`src/rtl/pulse_interval_meter.sv`:
```
// pulse_interval_meter: measures clk cycles between successive rising edges of an
// asynchronous input, reports each interval with a one-cycle strobe, and flags a
// stalled source with a timeout level.
module pulse_interval_meter #(
    parameter int unsigned W       = 8,
    parameter int unsigned TIMEOUT = 200
) (
    input  logic         i_clk,
    input  logic         i_reset,
    input  logic         i_in_data,
    output logic [W-1:0] o_interval,
    output logic         o_valid,
    output logic         o_overflow,
    output logic         o_timeout,
    output logic         o_armed
);

    typedef enum logic [0:0] {StIdle, StMeasure} state_e;

    localparam logic [W:0]   TimeoutVal = (W+1)'(TIMEOUT);
    localparam logic [W-1:0] CountMax   = {W{1'b1}};
    localparam logic         TimeoutEn  = (TIMEOUT != 0);

    state_e       r_state;
    state_e       w_state_next;
    logic         r_s1;
    logic         r_s2;
    logic         r_s3;
    logic [W-1:0] r_count;

    logic         w_det;
    logic [W:0]   w_count_inc;
    logic         w_tmo_hit;
    logic         w_load;
    logic         w_report;
    logic         w_expire;

    assign w_det       = r_s2 & ~r_s3;
    // One bit wider so the carry out of count+1 marks a saturated interval.
    assign w_count_inc = {1'b0, r_count} + (W+1)'(1);
    assign w_tmo_hit   = TimeoutEn && (w_count_inc == TimeoutVal);

    // Two-flop synchronizer plus a history flop for rising-edge detection.
    always_ff @(posedge i_clk) begin
        if (i_reset) begin
            r_s1 <= 1'b0;
            r_s2 <= 1'b0;
            r_s3 <= 1'b0;
        end else begin
            r_s1 <= i_in_data;
            r_s2 <= r_s1;
            r_s3 <= r_s2;
        end
    end

    // State register.
    always_ff @(posedge i_clk) begin
        if (i_reset) begin
            r_state <= StIdle;
        end else begin
            r_state <= w_state_next;
        end
    end

    // Next state: arm on first edge, drop back to idle on timeout; an edge beats a timeout.
    always_comb begin
        w_state_next = r_state;
        unique case (r_state)
            StIdle: begin
                if (w_det) begin
                    w_state_next = StMeasure;
                end
            end
            StMeasure: begin
                if (!w_det && w_tmo_hit) begin
                    w_state_next = StIdle;
                end
            end
        endcase
    end

    // Action decode: arming load, interval report, or timeout expiry.
    always_comb begin
        w_load   = 1'b0;
        w_report = 1'b0;
        w_expire = 1'b0;
        unique case (r_state)
            StIdle: begin
                w_load = w_det;
            end
            StMeasure: begin
                w_report = w_det;
                w_expire = !w_det && w_tmo_hit;
            end
        endcase
    end

    // Interval counter: restarts on every edge, saturates instead of wrapping.
    always_ff @(posedge i_clk) begin
        if (i_reset) begin
            r_count <= '0;
        end else if (w_load || w_report) begin
            r_count <= '0;
        end else if (r_state == StMeasure && r_count != CountMax) begin
            r_count <= w_count_inc[W-1:0];
        end
    end

    // Registered outputs; interval/overflow only move together with valid.
    always_ff @(posedge i_clk) begin
        if (i_reset) begin
            o_interval <= '0;
            o_valid    <= 1'b0;
            o_overflow <= 1'b0;
            o_timeout  <= 1'b0;
            o_armed    <= 1'b0;
        end else begin
            o_valid <= w_report;
            if (w_report) begin
                o_interval <= w_count_inc[W] ? CountMax : w_count_inc[W-1:0];
                o_overflow <= w_count_inc[W];
            end
            if (w_det) begin
                o_timeout <= 1'b0;
            end else if (w_expire) begin
                o_timeout <= 1'b1;
            end
            o_armed <= (w_state_next == StMeasure);
        end
    end

endmodule

```
`config.mk`:
```
export PLATFORM = ihp-sg13g2
export DESIGN_NAME = pulse_interval_meter
export DESIGN_NICKNAME = d
export VERILOG_FILES = /design/src/rtl/pulse_interval_meter.sv
export SDC_FILE = /design/constraint.sdc
export NUM_CORES = 1
export LEC_CHECK = 0
export BUFFER_PORTS_ARGS = -buffer_cell sg13g2_buf_2
export CORE_AREA = 25 25 88 91
export DETAILED_ROUTE_END_ITERATION = 10
export DIE_AREA = 0 0 113 116
export PLACE_DENSITY = 0.87
export SYNTH_ARGS = -nofsm -noshare
export SYNTH_HDL_FRONTEND = slang
export SYNTH_SLANG_ARGS = --single-unit
```
`constraint.sdc`:
```
create_clock -name i_clk -period 2.25 [get_ports i_clk]
set_clock_uncertainty 0.2 [all_clocks]
set_input_delay 0.45 -clock i_clk [delete_from_list [all_inputs] [get_ports i_clk]]
set_output_delay 0.45 -clock i_clk [all_outputs]
set_load 0.02 [all_outputs]
```
# After elaboration in Yosys (flattened, before gate mapping)
# Cells that the tools add are included.
word_totals:
  ff_bits: 23
  input_bits: 3
  output_inout_bits: 12
  wordCells: 28
classes:
  add_sub_neg: 1
  eq_ne: 2
  n_mux: 7
  bitwise: 3
  reduce_logical: 6
op_table:
  columns: ["cell", "count"]
  rows:
  - ["8-bit by 1-bit adder with 9-bit output (second input constant)", 1]
  - ["9-bit by 8-bit == test with 1-bit output (second input constant)", 1]
  - ["8-bit two-way mux", 1]
  - ["8-bit inequality test (second input constant)", 1]
  - ["1-bit two-way mux", 5]
  - ["2-bit OR reduction", 2]
  - ["1-bit logical AND", 2]
  - ["1-bit inverter", 2]
  - ["1-bit one-hot mux with 2 select lines", 1]
  - ["1-bit bitwise AND", 1]
  - ["1-bit logical NOT", 1]
  - ["1-bit logical OR", 1]

# Depth between registers and ports, before layout
# Gate-level depths: netlist (run 1).
depth:
  word_depth: 6
  ltp_mapped: 5
  ltp_nobuf: 4

# Least setup slack after synthesis (run 1)
# Ideal clock, no wire load.
synth_path:
  kind: "input-to-reg"
  startpoint: "in i_reset"
  endpoint: "reg r_count[2]"
  t_arrival_ps: 953
  t_required_ps: 1933
  slack_ps: 981
  cell_stages: 5
  path_cell_list: "buf_1 > or2_1 > buf_1 > nor2_1 > and2_1"
synth_between:
  elab_chain_len: 1
synth_lines:
  columns: ["element", "line", "text"]
  rows:
  - ["start: declaration", "9", "input logic i_reset,"]
  - ["2-bit OR reduction (no source line)", null, null]
  - ["end signal: assignment", "105", "r_count <= w_count_inc[W-1:0];"]
  - ["end: declaration", "29", "logic [W-1:0] r_count;"]
# No other way between the ends.
# A chain may end at the register's enable or synchronous reset.

# Worst setup path after layout (run 1)
layout_path:
  startpoint: "reg o_armed"
  endpoint: "out o_armed"
layout_lines:
  columns: ["element", "line", "text"]
  rows:
  - ["start: declaration", "15", "output logic o_armed"]
  - ["start signal: assignment", "128", "o_armed <= (w_state_next == StMeasure);"]
# No word-level cell between the ends.

==> summary.txt, run 1 <==
Finish
  • Final-stage net count: 167
  • Most used cells in the layout excluding fill and tap cells: 23 x sg13g2_dfrbpq_1, 23 x sg13g2_tiehi, 19 x sg13g2_buf_2
  • Filler instances: 226
  • Growth of design area from synthesis to finish: 14.2%
  • Ratio of cells with drive above 1 in the final layout: 13.5%
  • Number of standard cells in the layout, taps in and fillers out: 163
  • Antenna Cells: 0

Logic synthesis
  • Main combinational cell family by area after synthesis: simple AND/OR/NAND/NOR gates
  • Compound-gate portion of the synthesized area: 10.9%
  • Syn avg cell area: 17.1 sq um
  • Area of the mapped netlist: 2060 sq um
  • Sequential-to-total area share from yosys stat: 54.8%
  • Count of yosys warnings during synthesis: 1
  • Parity-gate share of the synthesized area counting xor and xnor cells: 0.706%
  • Multiplexer fraction of the synthesized cell area: 0.883%
  • Number of standard cells after synthesis: 120
  • Simple logic cell fraction of the synthesized area: 25.7%
  • Count of distinct cell types in the synthesized netlist: 24
  • Count of state elements after synthesis: 23

Setup path
  • Required time of the critical path: 1600 ps
  • Class of the most critical setup path: reg2out
  • CP Data Arrival Time: 780 ps
  • Kind of start point of the critical path: register
  • Worst-path maximum fanout: 8
  • Worst path max stage delay: 270 ps
  • Slowest-stage cell, CP: sg13g2_dfrbpq_1
  • Critical Path Sink Type: primary output
  • Cells along the critical path: buf_1 > buf_2

CTS
  • Clock-pin transition on the worst setup and hold timing paths: 60 ps
  • Clock root buffer: sg13g2_buf_2
  • H-tree levels: 2
  • Inserted Clock Buffers: 5
  • Buffers inserted during post-CTS setup optimization: 0
  • Clk buf depth: 2
  • TritonCTS clock tree: done
  • Hold-fix buffer count after cts: 0
  • Post-cts sizing count: 0
  • Worst skew pair latency: 190 ps
  • Clock Sinks: 23

Global routing
  • Global-route usage over all layers: 3.72%
  • Global routing Metal3 resource utilization: 5.18%
  • Metal4 routing resource usage after global routing: 0%
  • Vias in the first global route: 858
  • Metal2 global-route usage: 10.2%
  • Number of antenna violations at the first check in global routing: 0
  • Routing layer with the top usage in global route: Metal2
  • First-pass GRT wire length: 5400 um
  • Largest net degree at the start of global routing: 9
  • Aggregate global routing overflow: 0

Power and ir drop
  • Clk network pwr share: 17.8%
  • Peak VDD IR: 3110 uV
  • Register share of total power: 79.1%
  • Fraction of power spent switching nets: 13.9%
  • Total Power Consumption: 705 uW
  • Logic gate share of total power: 3.0%
  • Standby leakage power: 111 nW
  • Total power divided by cell area: 300 nW/um^2
  • Internal: 607 uW
  • Sw Pwr: 97.9 uW

Route
  • DR vias: 935
  • Routed wirelength normalized by instance count: 20.2 um
  • Post-detailed-route via-to-cell ratio: 5.74
  • DRC violation count after routing: 0
  • Routed wire length: 3300 um
  • Initial DRC Count: 70
  • Post-DRT Antenna Nets: 0
  • Iteration count of the initial detailed-routing pass: 4

Timing
  • Measured slew at the worst slew-check pin: 281 ps
  • Setup TNS: 0 ps
  • Final worst path period share: 63.8%
  • Pins over their fanout limit: 0
  • Final number of setup-violating endpoints: 0
  • Number of pins with negative max-slew slack in the final report: 0
  • Hold Slack: 70.1 ps
  • Max_slew headroom: 88.8%
  • Setup repair after global routing missed its margin: no
  • Final hold viol count: 0
  • Min Tclk post-route: 1430 ps
  • Maximum operating frequency: 0.697 GHz

Die
  • Effective utilization at floorplan: 51.3%
  • Die width: 113 um
  • Tap Cells: 0
  • # rows: 17
  • Overall die height: 116 um
  • Floorplan Core Area: 4010 sq um
  • I/O pins: 15
  • Area of the die: 13100 sq um

Run status
  • Outcome: completed

Placed design
  • Final weighted congestion in routability-driven placement: 0.490
  • I/O Buffers: 14
  • Detailed Place HPWL: 2600 um
  • Placed Cells incl. Taps: 157

Hold path
  • Worst hold path class: reg2reg

Job
  • Number of maximum-capacitance violations: 0
[flip-flops by register name, indices dropped and copies added (netlist names)]
name,flops
o_armed,1
o_valid,1
r_s2,1
r_count,8
o_interval,8
r_s1,1
r_s3,1
o_timeout,1
o_overflow,1
[per-stage QoR]
stage	util, %	cell area, sq um	setup WS [ps]
finish	58.6	2350	816
global route	58.6	2350	728
CTS	58.6	2350	806
detailed placement	57.3	2300	932
global placement	57.3	2300	964
floorplan	-	2220	981
[power by group through the flow]
stage,combinational [mW],clock (mW),sequential (mW)
3_3_place_gp,0.0202,0,0.568
3_5_place_dp,0.0209,0,0.568
2_1_floorplan,0.0142,0,0.568
4_1_cts,0.0210,0.131,0.557
5_1_grt,0.0243,0.144,0.556
6_report,0.0214,0.126,0.558
[worst max-delay path, delay by kind of cell (launching register included)]
| family | cells | cell delay, ps |
|---|---|---|
| flops | 1 | 270 |
| buf+inv | 2 | 320 |
[per-layer routing]
metal | wire length, um | vias to the layer above
Metal1 | - | 496
Metal2 | 1850 | 414
Metal3 | 1330 | 25
Metal4 | 117 | 0
Metal5 | 0 | -
[logic make-up (layout without fill, tap and decap cells)]
| family | Yosys count | count (layout) |
|---|---|---|
| buffers and inverters | 13 | 34 |
| and+or+nand+nor | 57 | 57 |
| DFF | 23 | 23 |
| other | 1 | 23 |
| xor gates and xnor gates | 1 | 1 |
| muxes | 1 | 1 |
| AOI/OAI and AO/OA | 24 | 24 |
[Yosys cell counts]
cell type        number  area [sq um]
sg13g2_buf_8          3          70.8
sg13g2_or2_1          1          9.07
sg13g2_nand2_1        9          65.3
sg13g2_nor2_1         9          65.3
sg13g2_nor2b_1        5          45.4
sg13g2_xor2_1         1          14.5
sg13g2_nand3_1        6          54.4
sg13g2_and3_1         1          12.7
sg13g2_nor2b_2        2          25.4
sg13g2_dfrbpq_1      23          1130
sg13g2_nand4_1        3          32.7
sg13g2_o21ai_1        9          81.6
sg13g2_and4_1         4          58.1
sg13g2_and3_2         1          12.7
sg13g2_buf_1          2          14.5
sg13g2_a21o_1         2          25.4
sg13g2_nor4_1         1          10.9
sg13g2_buf_2          2          18.1
sg13g2_inv_1          6          32.7
sg13g2_and2_1         3          27.2
sg13g2_a21oi_1       13           118
sg13g2_tiehi          1          7.26
sg13g2_nor3_1        12           109
sg13g2_mux2_1         1          18.1
[area by class of cell]
type / count / area (sq um) / area share [%]
Sequential cell: 23 / 1130 / 48.0
Multi-Input combinational cell: 83 / 786 / 33.5
Timing Repair Buffer: 22 / 185 / 7.88
Tie cell: 23 / 167 / 7.11
Clock buffer: 5 / 45.4 / 1.93
Inverter: 6 / 32.7 / 1.39
Clock inverter: 1 / 5.44 / 0.232
[final timing paths]
check	slack (ps)	to	from	cells after the start
worst max-delay path	820	o_armed	o_armed	2
worst min-delay path	70	r_s2	r_s1	1
worst max register to register	880	o_interval[6]	r_count[0]	5
worst min register to register	70	r_s2	r_s1	1
Power figures use the tool's default switching activity.
==> run 2: changes to the inputs <==
==> constraint.sdc (replaced) <==
create_clock -name i_clk -period 1.5 [get_ports i_clk]
set_clock_uncertainty 0.2 [all_clocks]
set_input_delay 0.3 -clock i_clk [delete_from_list [all_inputs] [get_ports i_clk]]
set_output_delay 0.3 -clock i_clk [all_outputs]
set_load 0.02 [all_outputs]
==> run 2 against run 1 <==
  * Worst setup slack lost 630 ps
  * Power is 51% higher
  * Cell count did not move
  * Sequential power rose by 50%
  * Sequential cell count stayed put
  * Worst hold slack lost 26 ps
  * Highest routed layer unchanged
  * Sequential share of layout area unchanged
==> summary.txt, run 2 (synthesis results as in run 1) <==
Die
  • Area of the die: 13100 sq um (unchanged)
  • Effective utilization at floorplan: 51.3% (unchanged)
  • I/O pins: 15 (unchanged)
  • Tap Cells: 0 (unchanged)
  • Floorplan Core Area: 4010 sq um (unchanged)
  • Die width: 113 um (unchanged)
  • # rows: 17 (unchanged)
  • Overall die height: 116 um (unchanged)

Timing
  • Max_slew headroom: 89.4% (+0.59 points)
  • Setup repair after global routing missed its margin: no
  • Number of pins with negative max-slew slack in the final report: 0 (unchanged)
  • Final hold viol count: 0 (unchanged)
  • Min Tclk post-route: 1320 ps
  • Hold Slack: 43.9 ps (-26.3 ps)
  • Maximum operating frequency: 0.760 GHz
  • Measured slew at the worst slew-check pin: 267 ps (-14.7 ps)
  • Setup TNS: 0 ps (unchanged)
  • Final number of setup-violating endpoints: 0 (unchanged)
  • Final worst path period share: 87.8%
  • Pins over their fanout limit: 0 (unchanged)

Route
  • Iteration count of the initial detailed-routing pass: 4 (unchanged)
  • DR vias: 928 (-0.75%)
  • Post-DRT Antenna Nets: 0 (unchanged)
  • Routed wire length: 3450 um (+4.5%)
  • Initial DRC Count: 79 (+13%)
  • DRC violation count after routing: 0 (unchanged)
  • Post-detailed-route via-to-cell ratio: 5.69 (-0.75%)
  • Routed wirelength normalized by instance count: 21.2 um (+4.5%)

CTS
  • Clk buf depth: 2 (unchanged)
  • H-tree levels: 2 (unchanged)
  • Clock root buffer: sg13g2_buf_2
  • Worst skew pair latency: 210 ps (+20 ps)
  • Clock Sinks: 23 (unchanged)
  • Clock-pin transition on the worst setup and hold timing paths: 80 ps (+20 ps)
  • Buffers inserted during post-CTS setup optimization: 0 (unchanged)
  • Inserted Clock Buffers: 5 (unchanged)
  • Hold-fix buffer count after cts: 0 (unchanged)
  • Post-cts sizing count: 0 (unchanged)
  • TritonCTS clock tree: done

Global routing
  • First-pass GRT wire length: 5600 um (+3.7%)
  • Number of antenna violations at the first check in global routing: 0 (unchanged)
  • Largest net degree at the start of global routing: 9 (unchanged)
  • Global-route usage over all layers: 3.91% (+0.20 points)
  • Vias in the first global route: 908 (+5.8%)
  • Aggregate global routing overflow: 0 (unchanged)

Setup path
  • Class of the most critical setup path: reg2out
  • Logic depth of the worst register-to-register path: 4 (-1)
  • Critical Path Sink Type: primary output
  • Worst-path maximum fanout: 8 (unchanged)
  • Slack of the worst reg-to-reg path: 230 ps (-650 ps)
  • Kind of start point of the critical path: register
  • Critical Path Sink: o_armed
  • Start point of the critical path: o_armed
  • CP Data Arrival Time: 820 ps (+40 ps)
  • Worst reg2reg startpoint: r_count[5]
  • Capture point of the worst reg-to-reg path: r_count[0]
  • Required time of the critical path: 1000 ps (-600 ps)

Placed design
  • Detailed Place HPWL: 2650 um (+1.6%)
  • Final weighted congestion in routability-driven placement: 0.491 (+0.27%)
  • I/O Buffers: 14 (unchanged)

Finish
  • Ratio of cells with drive above 1 in the final layout: 13.5% (unchanged)
  • Growth of design area from synthesis to finish: 14.2% (unchanged)
  • Registers with the highest flip-flop counts: o_interval x8, r_count x8
  • Antenna Cells: 0 (unchanged)
  • Most used cells in the layout excluding fill and tap cells: 23 x sg13g2_dfrbpq_1, 23 x sg13g2_tiehi, 19 x sg13g2_buf_2
  • Final-stage net count: 167 (unchanged)

Power and ir drop
  • Standby leakage power: 108 nW (-2.9%)
  • Peak VDD IR: 2350 uV (-24%)
  • Total power divided by cell area: 454 nW/um^2 (+51%)
  • Total Power Consumption: 1.07 mW (+51%)

Job
  • Number of maximum-capacitance violations: 0 (unchanged)

Run status
  • Outcome: completed

Hold path
  • Worst hold path class: in2reg
## run 2: routing by layer
metal   routed length [um]  up-vias  GRT usage (%)
Metal5                   0        -              0
Metal4                 140        0          0.281
Metal3                1300       26           5.10
Metal2                2010      408           10.9
Metal1                   -      494              -
## run 2: worst min path at each step
| stage | startpoint | to | slack [ps] | cells past startpoint |
|---|---|---|---|---|
| detailed placement | r_s1 | r_s2 | 50 | 1 |
| floorplan | r_s1 | r_s2 | 50 | 1 |
| finish | i_in_data | r_s1 | 40 | 2 |
| CTS | i_in_data | r_s1 | 40 | 2 |
| global placement | r_s1 | r_s2 | 50 | 1 |
| global route | i_in_data | r_s1 | 20 | 2 |
## run 2: layout make-up
type | instances | area (sq um)
Clock inverter | 1 | 5.44
Inverter | 6 | 32.7
Clock buffer | 5 | 45.4
Multi-Input combinational cell | 83 | 786
Sequential cell | 23 | 1130
Fill cell | 236 | 1660
Tie cell | 23 | 167
Timing Repair Buffer | 22 | 185
## run 2: worst max-delay path: stages (launching register included)
cell,delay (ps)
sg13g2_dfrbpq_1,270
sg13g2_buf_1,190
sg13g2_buf_2,150
## run 2: power breakdown
group	switching, mW	total (mW)	internal (mW)
clock network	0.130	0.199	0.0688
registers	0.00462	0.836	0.831
logic	0.0228	0.0326	0.00983
## run 2: stage by stage
stage / std cells / utilization [%] / cell area, sq um / worst slack, ps
2_1_floorplan: 142 / - / 2220 / 336
3_3_place_gp: 157 / 57.3 / 2300 / 333
3_5_place_dp: 157 / 57.3 / 2300 / 275
4_1_cts: 163 / 58.6 / 2350 / 186
5_1_grt: 163 / 58.6 / 2350 / 106
6_report: 163 / 58.6 / 2350 / 184
==> run 3: changes to the inputs <==
--- a/config.mk
+++ b/config.mk
@@ -6,10 +6,11 @@
 export NUM_CORES = 1
 export LEC_CHECK = 0
 export BUFFER_PORTS_ARGS = -buffer_cell sg13g2_buf_2
-export CORE_AREA = 25 25 88 91
+export CORE_MARGIN = 25
+export CORE_UTILIZATION = 46
+export CTS_BUF_LIST = sg13g2_buf_2
 export DETAILED_ROUTE_END_ITERATION = 10
-export DIE_AREA = 0 0 113 116
-export PLACE_DENSITY = 0.87
+export PLACE_DENSITY = 0.79
 export SYNTH_ARGS = -nofsm -noshare
 export SYNTH_HDL_FRONTEND = slang
 export SYNTH_SLANG_ARGS = --single-unit
==> run 3 against run 2 <==
  * Sequential power is essentially flat
  * Non-clock buffer count increased by 1
  * Worst setup slack worse by 53 ps
  * Clock power decreased by 2%
  * Die area rose by 4.2%
  * Sequential cell count unchanged
  * Combinational power grew 3%
  * Design area grew 0.31%
  * Cell count is 0.61% higher
  * Power decreased by 0.33%
  * Sequential share of layout area shrank 0.15 points
==> summary.txt, run 3 (synthesis results as in run 1) <==
CTS
  • H-tree levels: 2 (unchanged)
  • Buffers inserted during post-CTS setup optimization: 0 (unchanged)
  • Clock-pin transition on the worst setup and hold timing paths: 70 ps (about the same)
  • Inserted Clock Buffers: 5 (unchanged)
  • Worst skew pair latency: 210 ps (about the same)
  • Hold-fix buffer count after cts: 0 (unchanged)
  • Clk buf depth: 2 (unchanged)
  • Clock root buffer: sg13g2_buf_2
  • Post-cts sizing count: 0 (unchanged)
  • Clock Sinks: 23 (unchanged)
  • TritonCTS clock tree: done

Timing
  • Pins over their fanout limit: 0 (unchanged)
  • Number of pins with negative max-slew slack in the final report: 0 (unchanged)
  • Maximum operating frequency: 0.730 GHz (-3.9%)
  • Setup TNS: 0 ps (unchanged)
  • Min Tclk post-route: 1370 ps (+52.9 ps)
  • Setup repair after global routing missed its margin: no
  • Max_slew headroom: 89.6% (+0.26 points)
  • Final hold viol count: 0 (unchanged)
  • Final number of setup-violating endpoints: 0 (unchanged)
  • Measured slew at the worst slew-check pin: 260 ps (-6.44 ps)
  • Final worst path period share: 91.3% (+3.5 points)

Die
  • Tap Cells: 0 (unchanged)
  • Effective utilization at floorplan: 48.3% (-3.0 points)
  • Die width: 117 um (+3.4%)
  • Floorplan Core Area: 4260 sq um (+6.2%)
  • Area of the die: 13700 sq um (+4.2%)
  • Overall die height: 117 um (+0.73%)
  • I/O pins: 15 (unchanged)
  • # rows: 17 (unchanged)

Power and ir drop
  • Standby leakage power: 125 nW (+17%)
  • Fraction of power spent switching nets: 14.4% (-0.36 points)
  • Clk network pwr share: 18.3% (-0.3 points)
  • Total Power Consumption: 1.06 mW (-0.33%)
  • Logic gate share of total power: 3.1% (about the same)
  • Peak VDD IR: 2670 uV (+13%)
  • Internal: 910 uW (about the same)
  • Sw Pwr: 153 uW (-2.8%)
  • Total power divided by cell area: 451 nW/um^2 (-0.64%)
  • Register share of total power: 78.5% (+0.2 points)

Route
  • Routed wirelength normalized by instance count: 20.6 um (-2.4%)
  • DRC violation count after routing: 0 (unchanged)
  • DR vias: 931 (+0.32%)
  • Post-DRT Antenna Nets: 0 (unchanged)
  • Routed wire length: 3390 um (-1.8%)
  • Iteration count of the initial detailed-routing pass: 4 (unchanged)
  • Post-detailed-route via-to-cell ratio: 5.68 (-0.29%)
  • Initial DRC Count: 131 (+66%)

Global routing
  • Largest net degree at the start of global routing: 9 (unchanged)
  • Vias in the first global route: 963 (+6.1%)
  • First-pass GRT wire length: 5650 um (+0.91%)
  • Aggregate global routing overflow: 0 (unchanged)
  • Number of antenna violations at the first check in global routing: 0 (unchanged)
  • Global-route usage over all layers: 3.79% (-0.13 points)

Setup path
  • Class of the most critical setup path: reg2out
  • Kind of start point of the critical path: register
  • Cells along the critical path: buf_1 > buf_1 > buf_2
  • Worst-path maximum fanout: 7 (-1)
  • Cell type group with the largest total delay on the critical path: buffers and inverters
  • Slowest-stage cell, CP: sg13g2_dfrbpq_1
  • Required time of the critical path: 1000 ps (about the same)
  • Worst path max stage delay: 210 ps (-60 ps)
  • Critical Path Sink Type: primary output
  • Worst path bufs/invs: 3 (+1)
  • CP Data Arrival Time: 870 ps (+50 ps)
  • Cell type with the highest occurrence count on the critical path: sg13g2_buf_1

Finish
  • Final instance area: 2360 sq um (+0.31%)
  • Growth of design area from synthesis to finish: 14.6%
  • Antenna Cells: 0 (unchanged)
  • Final-stage net count: 168 (+0.60%)
  • Filler instances: 249 (+5.5%)
  • Ratio of cells with drive above 1 in the final layout: 13.4% (-0.082 points)
  • Multi-input logic area: 786 sq um (unchanged)
  • Area occupied by registers: 1130 sq um (unchanged)
  • Registers with the highest flip-flop counts: o_interval x8, r_count x8
  • Most used cells in the layout excluding fill and tap cells: 23 x sg13g2_dfrbpq_1, 23 x sg13g2_tiehi, 19 x sg13g2_buf_2

Placed design
  • Detailed Place HPWL: 2590 um (-2.0%)
  • Placed instance area: 2300 sq um (+0.32%)
  • I/O Buffers: 14 (unchanged)
  • Final weighted congestion in routability-driven placement: 0.490 (-0.29%)

Run status
  • Outcome: completed

Hold path
  • Worst hold path class: in2reg

Job
  • Number of maximum-capacitance violations: 0 (unchanged)
## run 3: cell types whose count changed in the layout (fill, tap and decap cells not counted)
cell	delta
sg13g2_buf_1	+1
## run 3: final timing paths
path	start	end	slack, ps	cells after the start
max reg2reg	r_count[5]	r_count[0]	250	4
min	i_in_data	r_s1	40	2
min reg2reg	r_s1	r_s2	70	1
max	o_armed	o_armed	130	3
## run 3: metrics by stage
| stage | setup slack (ps) | hold slack (ps) | util [%] | instances |
|---|---|---|---|---|
| 3_3_place_gp | 306 | 49.5 | 54.1 | 158 |
| 2_1_floorplan | 336 | 46.4 | - | 142 |
| 4_1_cts | 107 | 34.4 | 55.3 | 164 |
| 3_5_place_dp | 280 | 53.7 | 54.1 | 158 |
| 6_report | 131 | 44.3 | 55.3 | 164 |
| 5_1_grt | 48.0 | 20.2 | 55.3 | 164 |
## run 3: power by group through the flow
stage,logic [mW],registers (mW),clock network (mW)
floorplan,0.0213,0.852,0
finish,0.0335,0.835,0.195
global placement,0.0315,0.850,0
detailed placement,0.0324,0.851,0
CTS,0.0325,0.834,0.207
global route,0.0380,0.832,0.229
## run 3: final cells by class
class | instances | area share (%)
Sequential cell | 23 | 47.8
Multi-Input combinational cell | 83 | 33.4
Timing Repair Buffer | 23 | 8.17
Tie cell | 23 | 7.09
Clock buffer | 5 | 1.93
Inverter | 6 | 1.39
Clock inverter | 1 | 0.231
## run 3: layer usage
layer	vias up	track usage [%]	wire [um]
Metal1	495	-	-
Metal3	27	5.23	1350
Metal2	409	10.6	1870
Metal4	0	0	166
Metal5	-	0	0
## run 3: worst reg2reg max path, delay by kind of cell, from the launching register on
family	cells	stage delay, ps
AND/OR/NAND/NOR	4	630
flip-flops	1	270
